## src/rtl/inst_queue.sv

```systemverilog
// DEPTH-entry instruction prefetch queue feeding a registered decode instruction.
// Optional bypass of an empty queue is enabled with `define INST_QUEUE_BYPASS_EN.

`ifndef INST_MEM
`define INST_MEM 2'b00
`endif
`ifndef INST_OLD
`define INST_OLD 2'b01
`endif
`ifndef INST_NOP
`define INST_NOP 2'b10
`endif

module inst_queue #(
    parameter int              XLEN     = 32,
    parameter int              DEPTH    = 4,
    parameter logic [XLEN-1:0] NOP_WORD = 32'h00000013
) (
    input  logic                       clk,
    input  logic                       rst,
    input  logic [XLEN-1:0]            rdata,
    input  logic                       rvalid,
    output logic                       rready,
    input  logic [1:0]                 inst_sel,
    input  logic                       flush,
    output logic [XLEN-1:0]            inst,
    output logic                       inst_valid,
    output logic [$clog2(DEPTH):0]     count
);

    localparam int AW = $clog2(DEPTH);
    localparam int CW = AW + 1;

    logic [XLEN-1:0] mem [DEPTH];
    logic [AW-1:0]   wr_ptr;
    logic [AW-1:0]   rd_ptr;
    logic            sel_mem;
    logic            sel_old;
    logic            empty;
    logic            bypass;
    logic            pop;
    logic            push;

    assign rready  = (count < CW'(DEPTH));
    assign sel_mem = (inst_sel == `INST_MEM);
    assign sel_old = (inst_sel == `INST_OLD);
    assign empty   = (count == '0);

`ifdef INST_QUEUE_BYPASS_EN
    assign bypass = sel_mem && empty && rvalid && !flush;
`else
    assign bypass = 1'b0;
`endif

    // A word offered while full is dropped; a bypassed word never enters storage.
    assign pop  = sel_mem && !empty && !flush;
    assign push = rvalid && rready && !flush && !bypass;

    always_ff @(posedge clk) begin
        if (push) begin
            mem[wr_ptr] <= rdata;
        end
    end

    always_ff @(posedge clk or posedge rst) begin
        if (rst) begin
            wr_ptr     <= '0;
            rd_ptr     <= '0;
            count      <= '0;
            inst       <= NOP_WORD;
            inst_valid <= 1'b0;
        end else if (flush) begin
            wr_ptr     <= '0;
            rd_ptr     <= '0;
            count      <= '0;
            inst       <= NOP_WORD;
            inst_valid <= 1'b0;
        end else begin
            if (push) begin
                wr_ptr <= wr_ptr + 1'b1;
            end
            if (pop) begin
                rd_ptr <= rd_ptr + 1'b1;
            end
            case ({push, pop})
                2'b10:   count <= count + 1'b1;
                2'b01:   count <= count - 1'b1;
                default: count <= count;
            endcase

            if (pop) begin
                inst       <= mem[rd_ptr];
                inst_valid <= 1'b1;
            end else if (bypass) begin
                inst       <= rdata;
                inst_valid <= 1'b1;
            end else if (!sel_old) begin
                // Empty INST_MEM, INST_NOP and unused encodings all issue a bubble.
                inst       <= NOP_WORD;
                inst_valid <= 1'b0;
            end
        end
    end

endmodule

```

## config.mk

```make
export PLATFORM = asap7
export DESIGN_NAME = inst_queue
export DESIGN_NICKNAME = d
export VERILOG_FILES = /design/src/rtl/inst_queue.sv
export SDC_FILE = /design/constraint.sdc
export NUM_CORES = 1
export LEC_CHECK = 0
export BUFFER_PORTS_ARGS = -buffer_cell BUFx3_ASAP7_75t_R
export CAP_MARGIN = 25
export CORE_MARGIN = 1
export CORE_UTILIZATION = 66
export CORNER = BC
export CTS_BUF_LIST = BUFx4_ASAP7_75t_R
export CTS_CLUSTER_SIZE = 40
export DETAILED_ROUTE_END_ITERATION = 10
export GPL_TIMING_DRIVEN = 0
export PLACE_DENSITY = 0.89
export SYNTH_ARGS = -nofsm -noshare
export SYNTH_HDL_FRONTEND = slang
export SYNTH_SLANG_ARGS = --single-unit
```

## constraint.sdc

```tcl
# times in ps, capacitances in fF
create_clock -name clk -period 478 [get_ports clk]
set_clock_uncertainty 5 [all_clocks]
set_input_delay 23.9 -clock clk [delete_from_list [all_inputs] [get_ports clk]]
set_output_delay 23.9 -clock clk [all_outputs]
set_load 1 [all_outputs]
```

After elaboration in Yosys (flattened, before gate mapping). Memories as Yosys holds them, arrays and structs flattened. Cells that the tools add are included.

Equality and inequality tests: 4. Mux-type cells: 14. Magnitude comparators: 1. Shift operators: 0. Bitwise logic cells: 0. Add/sub/neg operators: 4. Multiply operators: 0. Divide/modulo/power cells: 0. Reductions and logical operators: 11.

Operators by type and width (count): 32-bit 2-to-1 mux (3); 2-bit 2-to-1 mux (4); 3-bit one-hot mux with 2 select lines (1); 1-bit 2-to-1 mux (5); 2-bit by 1-bit adder with 2-bit output (second input constant) (2); 2-bit by 1-bit equality test with 1-bit output (second input constant) (2); 1-bit logical AND (4); 2-bit nonzero test (2); 3-bit by 1-bit adder with 3-bit output (second input constant) (1); 3-bit zero test (1); 3-bit < comparator (second input constant) (1); 3-bit 2-to-1 mux (1); 3-bit by 2-bit != test with 1-bit output (second input constant) (1); 3-bit nonzero test (1); 3-bit by 1-bit subtractor with 3-bit output (second input constant) (1); 2-bit equality test (second input constant) (1); 1-bit zero test (2); 2-bit zero test (1).

RAM bits: 128. Bits in registers: 40. Bits in read-only memories: 0. Output and inout bits: 37. Logic and storage cells: 40. Bits in latches: 0. Memories: 1.

Memory list: mem (depth 4, width 32, read ports 1, clocked after memory_dff 0, wr ports 1, line 34) `logic [XLEN-1:0] mem [DEPTH];`.

Logic depth before layout (Yosys ltp). Gate-level depths: netlist (run 1).

Word-level depth: 7. Gate-level depth with buffers: 8.

Least setup slack after synthesis (run 1). No wires, ideal clock.

Path type: register to register. From: reg count[0]. To: reg count[2]. Stages on the path, launching flop included: 8. Path buffers: 0. Clock period less this slack: 225.1 ps. Slack: 252.9 ps. Arrival time: 205.4 ps. Cells stage by stage: DFFASRHQNx1 -> AND3x2 -> NOR3x1 -> FAx1 -> INVx1 -> OR5x1 -> OAI21x1 -> OA21x2.

Cells in the longest elaborated chain, start to end: 7. Elaborated cells between the ends (all ways): 14. Those cells by class: add/sub (2); order compare (1); eq/ne (2); mux (2); reduce/logical (7).

Ends and longest elaborated chain: from (decl) (line 28) `output logic [$clog2(DEPTH):0] count`; from (signal assigned) (line 86) `2'b10: count <= count + 1'b1;`; from (signal assigned) (line 87) `2'b01: count <= count - 1'b1;`; from (signal assigned) (line 88) `default: count <= count;`; parallel branches: the longest is 7 deep, another holds 3-bit < comparator.

Several ways; the timed one is not identified. A chain may end at the register's enable or synchronous reset.

Worst setup path in the final report (run 1). Ends and elaborated chain as after synthesis.

==> results of run 1 <==
==> routing by layer <==
layer / global-route usage / wire length [um] / vias up
M1: - / - / 3044
M2: 0.282 / 798 / 4306
M3: 0.276 / 1200 / 576
M4: 0.0306 / 268 / 70
M5: 0.0316 / 63 / 3
M6: 0 / 1 / 0
M7: 0 / 0 / -
==> final cells by class <==
class / instances / area (um^2)
inverters: 107 / 4.69
clock buffers: 19 / 1.94
tie cells: 40 / 1.75
flip-flops and latches: 168 / 52.5
well taps: 94 / 2.74
repair buffers: 164 / 13.3
plain buffers: 55 / 6.98
multi-input cells: 484 / 47.3
fillers: 736 / 32.3
clock inverters: 13 / 0.977
==> sequential cells by signal, indices dropped and copies added (netlist names) <==
signal,flops
mem,128
inst,32
count,3
rd_ptr,2
wr_ptr,2
inst_valid,1
==> worst max path at each step <==
stage	end	slack, ps	cells after the start
after floorplan	count[2]	253	7
after global placement	count[2]	247	7
after detailed placement	count[2]	240	7
after CTS	count[2]	236	7
after global routing	count[2]	228	7
final	count[2]	233	7
==> cells by family after synthesis <==
| family | Yosys count | share of synthesized area |
|---|---|---|
| AND/OR/NAND/NOR | 217 | 0.173 |
| XOR/XNOR | 4 | 0.00576 |
| flip-flops | 168 | 0.471 |
| other | 1 | 0.000392 |
| AO/OA/AOI/OAI | 262 | 0.243 |
| buffers and inverters | 162 | 0.105 |
| adder cells (fa/ha/maj) | 1 | 0.00183 |
==> critical path, stage by stage, from the launching register on <==
cell	delay, ps
DFFASRHQNx1	56
AND3x2	35
NOR3x1	27
FAx1	31
INVx1	15
OR5x1	36
OAI21x1	7
OA21x2	17
==> timing repair <==
item | 4_1_cts | 5_1_grt
hold buffers | 79 | 9
setup endpoints to repair | 0 | 0
hold endpoints to repair | 151 | 19
==> placed cells by master, fill, tap and decap left out <==
master,synthesis,final
AND3x2,2,2
AND4x1,4,4
NAND2x1,65,65
OR3x1,4,4
INVx1,106,108
OAI21x1,4,4
AOI21x1,2,2
INVx4,0,1
BUFx10,0,2
BUFx6f,6,6
AND2x4,1,1
INVx2,1,2
AO21x2,105,105
FAx1,1,1
OR5x1,1,1
AND2x2,4,4
OA21x2,31,31
AND3x1,2,2
DFFASRHQNx1,40,40
AOI22x1,3,3
BUFx12f,12,12
INVx3,0,6
NOR3x1,1,1
BUFx2,19,107
AO21x1,53,53
NOR2x1,132,132
TIEHIx1,1,40
INVx5,0,3
NOR2x2,1,1
XNOR2x2,4,4
OA211x2,64,64
BUFx3,18,92
BUFx4,0,19
DFFHQNx1,128,128
==> report_power, final <==
| group | total, mW | internal [mW] | switching, mW |
|---|---|---|---|
| combinational | 0.692 | 0.422 | 0.270 |
| sequential | 1.04 | 0.867 | 0.171 |
| clock | 0.301 | 0.109 | 0.192 |
==> through the flow <==
stage	std cells	worst slack, ps	utilization
finish	1144	233	0.803
global route	1144	228	0.803
CTS	1135	236	0.799
detailed placement	1024	240	0.747
global placement	1022	247	0.744
floorplan	854	253	-
==> synthesized netlist by cell type, drive strengths merged <==
cell       number  area share
OA211          64       0.067
DFFASRHQN      40        0.14
AND4            4      0.0037
AO21          158        0.14
DFFHQN        128        0.33
AND2            5      0.0044
OA21           31       0.028
NOR2          133        0.10
AOI21           2      0.0021
OAI21           4      0.0042
BUF            55       0.063
AND3            4      0.0034
OR5             1      0.0010
AOI22           3      0.0039
INV           107       0.042
XNOR2           4      0.0058
FA              1      0.0018
NAND2          65       0.051
OR3             4      0.0031
TIEHI           1     0.00039
NOR3            1      0.0014
==> impl_metrics.json, run 1 <==
{
  "drtIter0Drc": 147,
  "relSlewSlack": 0.709,
  "avgRoutedWirePerCell_um": 2.04,
  "cts.sinks": 168,
  "rows": 47,
  "syn2layout_area_growth_pct": 18.5,
  "core_um2": 164,
  "fin_area_um2": 132,
  "dr_total_vias": 7999,
  "clock.fmax_mhz": 4080,
  "clock_path_buffers": 2,
  "drtPass1Iterations": 4,
  "whs_endpoint": "mem[3][4]",
  "die_area_um2": 225,
  "rsz0062_at_grt": "false",
  "clk-insertion-delay-late_ps": 58,
  "timing.hold.ws_ps": 2.04,
  "min_path_type": "primary input to register",
  "htreeDepth": 4,
  "layout-drive-gt1-share": 0.440,
  "worst_pin_slew_ps": 93.0,
  "dpl.hpwl_um": 1570,
  "startpoint_type": "register",
  "ant_nets": 0,
  "drv_slew": 0,
  "gr-total-overflow": 0,
  "critical_path_class": "register to register",
  "power.density_mw_per_mm2": 15400,
  "gr-usage-all-layers": 0.128,
  "leakage_nw": 82.3,
  "fin_crit_sh": 0.513,
  "ys_warn_count": 1,
  "syn_avg_cell_area_um2": 0.137,
  "grt_start_max_net_pins": 17,
  "crit-reg2reg-launch": "count[0]",
  "final.setup.tns_ps": 0,
  "cts_resized": 0,
  "reg2reg_setup_slack_ps": 233,
  "cts_tree": "built",
  "min-delay-start": "rdata[4]",
  "ctsRootBufferMaster": "BUFx4",
  "final_hold_viol_count": 0,
  "clkTransAtPathRegs_ps": 22,
  "min_period_ps": 245,
  "fp.dieH_um": 15.0,
  "cts_setup_buffers": 0,
  "p_total_mw": 2.03,
  "whs_path_depth": 4,
  "critPathMaxFanout": 5,
  "cts_buffers": 17,
  "avgViaCountPerCell": 6.99,
  "outcome": "finished clean",
  "max-vdd-ir-drop_mv": 4.07,
  "place_area_um2": 123,
  "cp.required_ps": 516,
  "syn_area_um2": 111,
  "seq_area_frac_synth": 0.471,
  "arrival_ps": 283,
  "critPathLaunch": "count[0]",
  "grt_pass1_wl_um": 3720,
  "yosysUniqueCellTypes": 29,
  "start_util": 0.678,
  "finalSetupViolCount": 0,
  "setup.worst_path.end_class": "register",
  "ys_ff_latch": 168,
  "die_w_um": 15.0,
  "r2r_end": "count[2]",
  "cap_violations": 0,
  "port_buffers": 74,
  "grt_pass1_vias": 7711,
  "io_pins": 75,
  "r2r_cells": 7,
  "final_nets": 1076,
  "remaining_drc_errors": 0,
  "drt-total-wl_um": 2330,
  "antennaDiodeCount": 0,
  "gp_congestion": 0.543,
  "synth_cells": 815
}
Power figures use the tool's default switching activity.
==> run 2: changes to the inputs <==
--- a/config.mk
+++ b/config.mk
@@ -5,16 +5,17 @@
 export SDC_FILE = /design/constraint.sdc
 export NUM_CORES = 1
 export LEC_CHECK = 0
+export ABC_AREA = 1
 export BUFFER_PORTS_ARGS = -buffer_cell BUFx3_ASAP7_75t_R
 export CAP_MARGIN = 25
 export CORE_MARGIN = 1
-export CORE_UTILIZATION = 66
+export CORE_UTILIZATION = 61
 export CORNER = BC
 export CTS_BUF_LIST = BUFx4_ASAP7_75t_R
 export CTS_CLUSTER_SIZE = 40
 export DETAILED_ROUTE_END_ITERATION = 10
 export GPL_TIMING_DRIVEN = 0
-export PLACE_DENSITY = 0.89
+export PLACE_DENSITY = 0.83
 export SYNTH_ARGS = -nofsm -noshare
 export SYNTH_HDL_FRONTEND = slang
 export SYNTH_SLANG_ARGS = --single-unit
==> constraint.sdc (replaced) <==
# times in ps, capacitances in fF
create_clock -name clk -period 240 [get_ports clk]
set_clock_uncertainty 5 [all_clocks]
set_input_delay 12 -clock clk [delete_from_list [all_inputs] [get_ports clk]]
set_output_delay 12 -clock clk [all_outputs]
set_load 1 [all_outputs]
==> run 2 against run 1 <==
Worst setup slack lost 220 ps. Wire length increased by 0.99%. Die area up 4.7%. Fmax increased by 6.5%.
==> impl_metrics.json, run 2 <==
{
  "grt_pass1_vias": 7925,
  "cts_setup_buffers": 0,
  "min_period_ps": 230,
  "critPathMaxFanout": 9,
  "drv_slew": 0,
  "yosysUniqueCellTypes": 27,
  "syn_area_um2": 109,
  "max-vdd-ir-drop_mv": 8.71,
  "ctsRootBufferMaster": "BUFx4",
  "top_regs": "mem x128, inst x32, count x3",
  "setup.worst_path.end_class": "register",
  "worst_pin_slew_ps": 53.1,
  "port_buffers": 74,
  "dpl.hpwl_um": 1450,
  "post-place-ws_ps": 22.6,
  "io_pins": 75,
  "final_hold_viol_count": 0,
  "synthTopCellsByArea": "DFFHQNx1 (34%), DFFASRHQNx1 (14%), AO21x1 (10%)",
  "htreeDepth": 4,
  "layout-drive-gt1-share": 0.393,
  "rows": 49,
  "die_w_um": 15.3,
  "synth_cells": 823,
  "remaining_drc_errors": 0,
  "ys_warn_count": 1,
  "core_um2": 176,
  "avgViaCountPerCell": 6.64,
  "critical_path_class": "register to register",
  "syn_avg_cell_area_um2": 0.132,
  "p_total_mw": 3.84,
  "antennaDiodeCount": 0,
  "cap_violations": 0,
  "drt-m2-wl_um": 831,
  "timing.hold.ws_ps": 3.28,
  "final.setup.tns_ps": 0,
  "fp.dieH_um": 15.3,
  "cts_resized": 0,
  "m4RoutedLength_um": 243,
  "drtIter0Drc": 195,
  "utilization": 0.772,
  "clock.fmax_mhz": 4340,
  "num-fill-cells": 824,
  "synth_common_cells": "INVx1 (134), AO21x1 (129), DFFHQNx1 (128), OA21x2 (103), NAND2x1 (78)",
  "synth_top_cell_by_area": "DFFHQNx1",
  "fin_crit_sh": 0.960,
  "cp.required_ps": 277,
  "avgRoutedWirePerCell_um": 1.90,
  "power.density_mw_per_mm2": 28300,
  "cts_tree": "built",
  "start_util": 0.618,
  "largest_reg_flops": 128,
  "max_stage_delay_ps": 62,
  "min_path_type": "primary input to register",
  "seq_area_frac_synth": 0.483,
  "rsz0062_at_grt": "false",
  "cts_buffers": 17,
  "synth_top_area_share": 0.344,
  "routed-wl-m3_um": 1220,
  "drtPass1Iterations": 4,
  "arrival_ps": 268,
  "gr-total-overflow": 0,
  "final_nets": 1166,
  "topRoutingLayerUsed": "M5",
  "clkTransAtPathRegs_ps": 24,
  "clock_path_buffers": 2,
  "startpoint_type": "register",
  "grt_start_max_net_pins": 20,
  "syn2layout_area_growth_pct": 25.0,
  "path_cells": "NAND2x1, NOR2x1, NOR2x2, NAND2x1, INVx1, FAx1, INVx1, AO21x1",
  "relSlewSlack": 0.834,
  "synthFlopType": "DFFHQNx1",
  "leakage_nw": 84.2,
  "cts.sinks": 168,
  "dr_total_vias": 8216,
  "outcome": "finished clean",
  "gr-usage-all-layers": 0.127,
  "synthArstFlopShare": 0.238,
  "clk-insertion-delay-late_ps": 58,
  "gp_congestion": 0.558,
  "ys_ff_latch": 168,
  "setup_slack_ps": 9.62,
  "cp_slowest_cell": "DFFASRHQNx1",
  "drt-total-wl_um": 2350,
  "grt_pass1_wl_um": 3730,
  "final_cell_mix": "BUFx2 (195), INVx1 (134), AO21x1 (129)",
  "ant_nets": 0,
  "yosysMostFrequentCell": "INVx1",
  "die_area_um2": 235,
  "layout_commonest_cell": "BUFx2",
  "largest-register": "mem",
  "finalSetupViolCount": 0
}
[run 2: power breakdown]
| group | internal (mW) | switching, mW |
|---|---|---|
| clock | 0.207 | 0.402 |
| combinational | 0.737 | 0.577 |
| sequential | 1.70 | 0.216 |
| total | 2.64 | 1.20 |
[run 2: final cells by class]
type / count / area [um^2] / share of cell area
sequential: 168 / 52.5 / 0.387
timing repair buffer: 246 / 19.4 / 0.143
inverter: 139 / 6.15 / 0.0453
multi-input combinational: 459 / 44.2 / 0.326
clock buffer: 17 / 1.74 / 0.0128
buffer: 56 / 5.70 / 0.0420
tap: 98 / 2.86 / 0.0211
tie: 40 / 1.75 / 0.0129
clock inverter: 15 / 1.47 / 0.0108
[run 2: routing by layer]
layer,track usage,up-vias
M3,0.275,508
M6,0,0
M4,0.0302,58
M7,0,-
M5,0.0310,0
M2,0.279,4423
M1,-,3227
[run 2: repair_timing]
action                                 CTS  global route
setup endpoints to repair                0             0
endpoints found under the hold margin  181             4
hold buffers                           166             4
[run 2: path summary, 6_finish.rpt]
| path | slack (ps) | from | cells past startpoint | end |
|---|---|---|---|---|
| min in group asynchronous | 8 | rst | 7 | inst_valid |
| worst max-delay path | 10 | count[2] | 8 | count[1] |
| worst min register to register | 35 | inst[4] | 1 | inst[4] |
| worst max register to register | 10 | count[2] | 8 | count[1] |
| worst min-delay path | 3 | rdata[27] | 5 | mem[1][27] |
| max in group asynchronous | 167 | rst | 8 | inst[0] |
[run 2: kinds of logic after synthesis]
kind of cell | share of synthesized area
AND/OR/NAND/NOR | 0.131
buffers and inverters | 0.109
other | 0.000403
AO/OA/AOI/OAI | 0.274
flip-flops | 0.483
adder cells (fa/ha/maj) | 0.00188
[run 2: through the flow]
step / std cells / cell area [um^2]
2_1_floorplan: 862 / 110
3_3_place_gp: 1034 / 120
3_5_place_dp: 1036 / 120
4_1_cts: 1234 / 135
5_1_grt: 1238 / 136
6_report: 1238 / 136
[run 2: worst max-delay path, delay by kind of cell (launching register included)]
| kind | cells | cell delay (ps) |
|---|---|---|
| AOI/OAI and AO/OA | 1 | 13 |
| and+or+nand+nor | 4 | 67 |
| buffers and inverters | 2 | 21 |
| DFF | 1 | 62 |
| adders and majority gates | 1 | 46 |
